--- src/rtl/fetch_unit.sv ---
// Instruction fetch unit: single-outstanding memory requester feeding a 2-entry {instr, pc} buffer.
// Optional macro FETCH_STALL_CNT_EN adds a saturating fetch_stall_cnt output.
module fetch_unit #(
  parameter logic [31:0] RESET_PC = 32'h0
) (
  input  logic        clk,
  input  logic        reset,
  input  logic        redirect_en,
  input  logic [31:0] redirect_pc,
  input  logic        halt,
  output logic        imem_req,
  output logic [31:0] imem_addr,
  input  logic        imem_ack,
  input  logic [31:0] imem_rdata,
  output logic        instr_valid,
  output logic [31:0] instr_out,
  output logic [31:0] instr_pc,
  input  logic        instr_ready,
  output logic [31:0] fetch_pc
`ifdef FETCH_STALL_CNT_EN
  ,
  output logic [15:0] fetch_stall_cnt
`endif
);

  typedef enum logic [1:0] {IDLE, REQ, HALTED} state_t;

  state_t      state, state_next;
  logic [31:0] buf_instr [2];
  logic [31:0] buf_pc    [2];
  logic        rd_ptr, wr_ptr;
  logic [1:0]  count, count_next;
  logic        ack_fire, push, pop;

  assign imem_req    = (state == REQ);
  assign imem_addr   = fetch_pc;
  assign ack_fire    = imem_req & imem_ack;
  assign push        = ack_fire & ~redirect_en;
  assign instr_valid = (count != 2'd0);
  assign pop         = instr_valid & instr_ready;
  assign instr_out   = instr_valid ? buf_instr[rd_ptr] : 32'h0;
  assign instr_pc    = instr_valid ? buf_pc[rd_ptr]    : 32'h0;
  assign count_next  = count + {1'b0, push} - {1'b0, pop};

  // Redirect dominates everything; halt otherwise parks the requester while the buffer drains.
  always_comb begin
    state_next = state;
    if (redirect_en) begin
      state_next = halt ? HALTED : REQ;
    end else if (halt) begin
      state_next = HALTED;
    end else begin
      case (state)
        IDLE:    if (count != 2'd2) state_next = REQ;
        REQ:     if (ack_fire) state_next = (count_next != 2'd2) ? REQ : IDLE;
        HALTED:  state_next = (count != 2'd2) ? REQ : IDLE;
        default: state_next = IDLE;
      endcase
    end
  end

  always_ff @(posedge clk) begin
    if (reset) state <= IDLE;
    else       state <= state_next;
  end

  always_ff @(posedge clk) begin
    if (reset) begin
      fetch_pc <= RESET_PC;
      count    <= 2'd0;
      rd_ptr   <= 1'b0;
      wr_ptr   <= 1'b0;
    end else if (redirect_en) begin
      fetch_pc <= redirect_pc;
      count    <= 2'd0;
      rd_ptr   <= 1'b0;
      wr_ptr   <= 1'b0;
    end else begin
      if (push) begin
        fetch_pc <= fetch_pc + 32'd4;
        wr_ptr   <= ~wr_ptr;
      end
      if (pop) rd_ptr <= ~rd_ptr;
      count <= count_next;
    end
  end

  // Storage needs no reset: the head is masked to zero whenever the buffer is empty.
  always_ff @(posedge clk) begin
    if (!reset && push) begin
      buf_instr[wr_ptr] <= imem_rdata;
      buf_pc[wr_ptr]    <= fetch_pc;
    end
  end

`ifdef FETCH_STALL_CNT_EN
  always_ff @(posedge clk) begin
    if (reset || redirect_en)
      fetch_stall_cnt <= 16'h0;
    else if (imem_req && !imem_ack && fetch_stall_cnt != 16'hFFFF)
      fetch_stall_cnt <= fetch_stall_cnt + 16'd1;
  end
`endif

endmodule

--- config.mk ---
export PLATFORM = asap7
export DESIGN_NAME = fetch_unit
export DESIGN_NICKNAME = d
export VERILOG_FILES = /design/src/rtl/fetch_unit.sv
export SDC_FILE = /design/constraint.sdc
export NUM_CORES = 1
export LEC_CHECK = 0
export ABC_AREA = 1
export BUFFER_PORTS_ARGS = -buffer_cell BUFx2_ASAP7_75t_R
export CORE_ASPECT_RATIO = 1.25
export CORE_MARGIN = 1
export CORE_UTILIZATION = 50
export CORNER = WC
export DETAILED_ROUTE_END_ITERATION = 12
export GPL_TIMING_DRIVEN = 0
export PLACE_DENSITY = 0.82
export SYNTH_ARGS = -nofsm -noshare
export SYNTH_HDL_FRONTEND = slang
export SYNTH_SLANG_ARGS = --single-unit
--- constraint.sdc ---
# times in ps, capacitances in fF
create_clock -name clk -period 440 [get_ports clk]
set_input_delay 132 -clock clk [delete_from_list [all_inputs] [get_ports clk]]
set_output_delay 132 -clock clk [all_outputs]
set_load 10 [all_outputs]
==> run_results.csv, run 1 <==
group,metric,value,unit
grt,use_m2,23.2,%
sta,hold_violations,0,
run_status,outcome,"finished, violations left",
floorplan,num_io_pins,200,
logic_synthesis,ys_types,35,
power_and_ir_drop,ir_worst_vdd,2.66,mV
sta,finClkSkew,7.87,ps
clock_network,clkTransAtPathRegs,25,ps
logic_synthesis,synth_largest_area_cell,"DFFHQNx1",
clock_network,clk_latency,125,ps
logic_synthesis,avgSynthCellArea,0.121,um^2
logic_synthesis,netlist_top_cells_area,"DFFHQNx1 (37%), NOR2x1 (11%), BUFx2 (7.5%), NAND2x1 (7.1%), OA211x2 (5.8%)",
floorplan,die_w,16.4,um
logic_synthesis,syn_area,130,um^2
routing,dr.first_iter.drc_count,166,
grt,grtUsagem3,23.4,%
logic_synthesis,synth-seq-cells,167,
final_layout,fin_nets,1454,
sta,worst_slack,-137,ps
final_layout,fin_area,176,um^2
hold_path,min-delay-path-class,"input port to flip-flop",
worst_setup_path,r2r_start,"fetch_pc[12]",
floorplan,initial_core_util,50.7,%
worst_setup_path,crit_start,"count[0]",
sta,worst_hold_slack,38.1,ps
worst_setup_path,max_stage_delay,94,ps
sta,slew_viol_final,0,
worst_setup_path,cp.depth,6,
flow_run,cap_viol_max_count,0,
final_layout,layout_common_cells,"BUFx2 (182), DFFHQNx1 (167), NOR2x1 (165)",
grt,grt_pass1_wl,4640,um
final_layout,regArea,48.7,um^2
grt,grt_max_degree,17,
sta,finalCritPeriodShare,131,%
final_layout,layout_commonest_cell,"BUFx2",
worst_setup_path,reg2reg_depth,10,
floorplan,die_height,20.0,um
placed_design,globalplace.congestion,0.538,
worst_setup_path,cp-end-kind,"output pin",
worst_setup_path,r2r_setup_slack,7,ps
placed_design,hpwl,2090,um
clock_network,cts_max_level,4,
routing,drtAntennaViolNets,0,
worst_setup_path,reg2reg_to,"fetch_pc[13]",
routing,vias_per_cell,6.58,
worst_setup_path,worstSetupStartpointType,"flip-flop",
routing,drc_errors,0,
clock_network,ctsLongestPathBuffers,2,
floorplan,die_area,329,um^2
final_layout,num_antenna_cells,0,
grt,track_usage,11.0,%
floorplan,coreArea,256,um^2
sta,finalCriticalPeriod,577,ps
sta,rsz0062_at_grt,"yes",
final_layout,multi_input_area,62.7,um^2
power_and_ir_drop,p_per_area,5770,mW/mm^2
final_layout,area.growth.synth_to_final,35.3,%
placed_design,dpl_cell_area,149,um^2
clock_network,cts_root_buf,"BUFx4",
worst_setup_path,critPathRequiredTime,308,ps
grt,grt.busiest_layer,"M3",
final_layout,drive_gt1_share,50.1,%
worst_setup_path,path_delay_family,"buffers and inverters",
sta,tightest_slew,145,ps
worst_setup_path,path_class,"flip-flop to output pin",
logic_synthesis,yosysTopAreaCellShare,37.5,%
sta,timing.fmax,1730,MHz
floorplan,rows,66,
grt,overflow,0,
logic_synthesis,synth_nets,1142,
clock_network,cts.sinks,167,
worst_setup_path,path_max_fanout,5,
sta,slew_headroom,54.6,%
worst_setup_path,crit_arrival,445,ps
grt,first_global_vias,9515,
routing,vias,10000,
final_layout,fillCellCount,1183,
sta,finalSetupViolations,71,
worst_setup_path,cpMaxStageDelayCell,"DFFHQNx1",
clock_network,cts_buffers,17,
worst_setup_path,cp_cell_sequence,"NAND2x2 -> BUFx6f -> BUFx6f -> OA211x2 -> BUFx3 -> BUFx6f",
grt,m4_usage,3.60,%
clock_network,cts_hold_buf,0,
run_status,violations,"negative setup slack",
power_and_ir_drop,p_leak,3090,nW
routing,first_pass_iters,3,
placed_design,portBuffers,197,
logic_synthesis,seq_area_frac_synth,37.5,%
worst_setup_path,cp_common_cell,"BUFx6f",
worst_setup_path,cp_num_buf_inv,4,
clock_network,cts_tree,"done",
worst_setup_path,endpoint,"instr_pc[18]",
routing,wl,3110,um
logic_synthesis,synthCells,1072,
routing,wl_per_cell,2.04,um
logic_synthesis,yosysWarningCount,1,
==> registers in the layout (all words and copies together), names as in the netlist, named ones only <==
| register | cells |
|---|---|
| buf_instr | 64 |
| fetch_pc | 32 |
| wr_ptr | 1 |
| state | 2 |
| count | 2 |
| rd_ptr | 1 |
| buf_pc | 64 |
==> worst register-to-register path, stage by stage, from the launching register on <==
cell	delay, ps
DFFHQNx1	90
BUFx2	37
BUFx2	30
NOR2x1	23
NAND2x1	37
INVx1	33
NAND2x2	40
NOR2x1	45
INVx1	19
AO32x1	37
BUFx2	29
==> metal layers <==
metal | part of all wire, % | wire [um]
M2 | 33 | 1030
M3 | 52 | 1610
M4 | 12 | 371
M5 | 3.3 | 104
M6 | 0 | 0
M7 | 0 | 0
==> cell usage after synthesis (all sizes together) <==
cell and count:
AND3 7, OAI22 1, OR2 3, OR3 8
BUF 161, AO21 141, DFFHQN 167, NOR3 2
AND2 15, INV 117, AND4 2, OA211 65
OR4 5, NAND3 6, AO22 6, NOR2 172
XOR2 2, NAND2 109, OAI21 18, OA21 21
AO32 1, AOI22 18, AOI21 25
==> timing repair <==
action	4_1_cts	5_1_grt
endpoints found under the setup margin	130	194
cloned	0	7
pin swaps	2	11
setup buffers	78	23
resized for setup	357	167
==> logic make-up (layout without fill, tap and decap cells) <==
logic type	count (synthesis)	after routing	share of synthesized area [%]
buf+inv	278	600	14.7
flops	167	167	37.5
simple gates	329	329	23.3
compound gates	296	296	24.3
xor+xnor	2	2	0.258
==> stage by stage <==
stage	setup TNS (ps)	setup WS (ps)	instances	utilization (%)	power [W]
after floorplan	0	0.126	1072	-	0.000638
after global placement	-6903	-88.7	1401	58.2	0.000670
after detailed placement	-7242	-90.0	1401	58.2	0.000673
after CTS	-8991	-144	1508	65.7	0.00100
after global routing	-9777	-156	1526	68.6	0.00104
final	-8265	-137	1526	68.6	0.00101
==> worst min-delay path by stage <==
stage / start / end / slack (ps) / cells past startpoint
after CTS: redirect_pc[20] / fetch_pc[20] / 33 / 3
after global routing: redirect_pc[19] / fetch_pc[19] / 29 / 3
after detailed placement: rd_ptr / rd_ptr / 103 / 1
final: redirect_pc[7] / fetch_pc[7] / 38 / 3
after global placement: rd_ptr / rd_ptr / 102 / 1
after floorplan: rd_ptr / flip-flop / 99 / 1
==> where the power goes <==
group | leakage (nW) | switching (W) | internal [W] | total, W
registers | 518 | 0.0000371 | 0.000428 | 0.000465
clock network | 107 | 0.000129 | 0.000186 | 0.000314
logic | 2470 | 0.000111 | 0.000120 | 0.000233
==> layout make-up <==
| type | count | share of cell area, % |
|---|---|---|
| Clock buffer | 25 | 2.83 |
| Timing Repair Buffer | 305 | 18.1 |
| Sequential cell | 167 | 27.7 |
| Multi-Input combinational cell | 627 | 35.7 |
| Clock inverter | 4 | 0.183 |
| Inverter | 117 | 3.26 |
| Buffer | 149 | 10.1 |
| Tap cell | 132 | 2.19 |
Power figures use the tool's default switching activity.
==> inputs of run 2 (changes only) <==
==> constraint.sdc (replaced) <==
# times in ps, capacitances in fF
create_clock -name clk -period 440 [get_ports clk]
set_input_delay 0 -clock clk [delete_from_list [all_inputs] [get_ports clk]]
set_output_delay 0 -clock clk [all_outputs]
set_load 1 [all_outputs]
==> run 2 against run 1 <==
  * The flow now finishes without violations
  * Clock skew up 0.61 ps
  * Count of clock-buffer cells in the layout up 1
  * Utilization down 0.83 points
  * Total power down 3.6%
  * Die area unchanged
  * Worst hold slack worse by 33 ps
  * Wire length up 1.6%
  * Combinational power down 17%
  * Sequential share of layout area up 0.34 points
  * Final cell count up 11%
  * Register-to-register slack better by 2 ps
  * Flip-flop and latch count unchanged
  * Critical endpoint is now instr_out[6]
  * Largest cell class unchanged
  * Largest power group unchanged
==> run_results.csv, run 2 (synthesis gave the netlist of run 1 again) <==
group,metric,value,unit
run_status,outcome,"finished clean",
sta,timing.fmax,2290,MHz
worst_setup_path,cp-end-kind,"output pin",
routing,drtAntennaViolNets,0,
final_layout,fin_nets,1618,
power_and_ir_drop,p_int,0.000733,W
grt,grt_pass1_wl,4990,um
flow_run,cap_viol_max_count,0,
final_layout,reg_top3,"buf_instr x64, buf_pc x64, fetch_pc x32",
clock_network,clkTransAtPathRegs,24,ps
routing,vias_per_cell,6.33,
worst_setup_path,critPathRequiredTime,440,ps
placed_design,hpwl,2110,um
routing,vias,10700,
power_and_ir_drop,ir_worst_vdd,2.32,mV
floorplan,coreArea,256,um^2
clock_network,cts_max_level,4,
sta,worst_hold_slack,5.06,ps
power_and_ir_drop,p_leak,2480,nW
sta,finalSetupViolations,0,
placed_design,globalplace.congestion,0.546,
sta,finalCritPeriodShare,99.5,%
power_and_ir_drop,finalPower,0.000977,W
sta,hold_violations,0,
placed_design,dpl_cell_area,148,um^2
clock_network,cts_tree,"done",
power_and_ir_drop,power.share.switching,24.7,%
clock_network,cts.sinks,167,
final_layout,num_antenna_cells,0,
routing,dr.first_iter.drc_count,151,
sta,finalCriticalPeriod,438,ps
power_and_ir_drop,p_switching,0.000241,W
sta,worst_slack,2.37,ps
floorplan,die_w,16.4,um
sta,tightest_slew,143,ps
placed_design,portBuffers,197,
routing,first_pass_iters,4,
final_layout,layout_common_cells,"BUFx2 (575), NOR2x1 (167), DFFHQNx1 (167)",
power_and_ir_drop,power_frac_seq,47.6,%
sta,slew_viol_final,0,
grt,grt_max_degree,17,
power_and_ir_drop,clockPowerShare,32.5,%
clock_network,cts_buffers,17,
grt,overflow,0,
worst_setup_path,path_max_fanout,10,
grt,track_usage,11.7,%
worst_setup_path,path_class,"flip-flop to output pin",
routing,wl,3160,um
routing,drc_errors,0,
worst_setup_path,crit_arrival,438,ps
floorplan,num_io_pins,200,
clock_network,ctsLongestPathBuffers,2,
sta,slew_headroom,55.2,%
final_layout,layout_commonest_cell,"BUFx2",
power_and_ir_drop,pwr-share-comb,19.9,%
hold_path,min-delay-path-class,"input port to flip-flop",
floorplan,initial_core_util,50.7,%
floorplan,die_area,329,um^2
final_layout,drive_gt1_share,53.0,%
clock_network,cts_root_buf,"BUFx4",
final_layout,area.growth.synth_to_final,33.7,%
clock_network,clk_latency,125,ps
sta,finClkSkew,8.48,ps
floorplan,rows,66,
floorplan,die_height,20.0,um
sta,rsz0062_at_grt,"yes",
final_layout,fin_area,174,um^2
placed_design,place_ws,9.87,ps
grt,first_global_vias,10600,
routing,wl_per_cell,1.87,um
power_and_ir_drop,p_per_area,5630,mW/mm^2
worst_setup_path,worstSetupStartpointType,"flip-flop",
==> run 2: cell types whose count changed in the layout (fill, tap and decap cells not counted), moves of 2 or more <==
cell	before	now
BUFx4f	14	12
NOR2x1	165	167
INVx1	82	112
BUFx3	116	12
NAND2x1	98	104
BUFx2	182	575
NAND2x2	11	5
INVx2	31	4
INVx3	5	3
BUFx10	20	17
NOR2x2	7	5
BUFx6f	114	18
BUFx12f	31	7
==> run 2: worst max-delay path: stages (launching register included) <==
cell and delay [ps]:
DFFHQNx1 90, BUFx6f 45, BUFx6f 40, NAND2x1 16, OA211x2 57, BUFx2 32
BUFx2 29
==> run 2: routing by layer <==
layer / up-vias / routed length (um) / track usage [%]
M1: 4321 / - / -
M7: - / 0 / 0
M6: 0 / 0 / 0
M5: 0 / 118 / 3.21
M4: 135 / 298 / 3.29
M3: 597 / 1700 / 26.6
M2: 5659 / 1040 / 23.4
==> run 2: worst paths after layout <==
check	start	endpoint	slack [ps]	cells after the start
max	flip-flop	instr_out[6]	2	6
min	redirect_pc[3]	fetch_pc[3]	5	5
max reg2reg	state[0]	fetch_pc[11]	9	9
min reg2reg	rd_ptr	rd_ptr	105	1
==> run 2: what timing repair did <==
action,4_1_cts,5_1_grt
endpoints found under the setup margin,65,110
gates resized for setup,38,9
cloned,0,0
setup buffers,4,1
pin swaps,1,0
hold buffers,257,2
hold endpoints to repair,103,2
==> run 2: final cells by class <==
class	instances	area [um^2]
Multi-Input combinational cell	627	62.2
Inverter	117	5.23
Clock buffer	26	5.06
Timing Repair Buffer	461	33.7
Sequential cell	167	48.7
Buffer	157	14.5
Fill cell	1233	82.4
Tap cell	132	3.85
Clock inverter	4	0.321
==> run 2: power by group through the flow <==
stage / combinational (W) / clock, W / sequential [W]
finish: 0.000194 / 0.000317 / 0.000465
global route: 0.000204 / 0.000330 / 0.000468
CTS: 0.000191 / 0.000318 / 0.000465
detailed placement: 0.000159 / 0 / 0.000476
global placement: 0.000157 / 0 / 0.000476
floorplan: 0.000127 / 0 / 0.000473
==> run 2: per-stage QoR <==
step           utilization (%)  instances  setup TNS [ps]
4_1_cts                   67.7       1691          -0.118
2_1_floorplan                -       1072               0
6_report                  67.8       1691               0
3_3_place_gp              57.8       1401               0
3_5_place_dp              57.8       1401               0
5_1_grt                   67.8       1691            -795
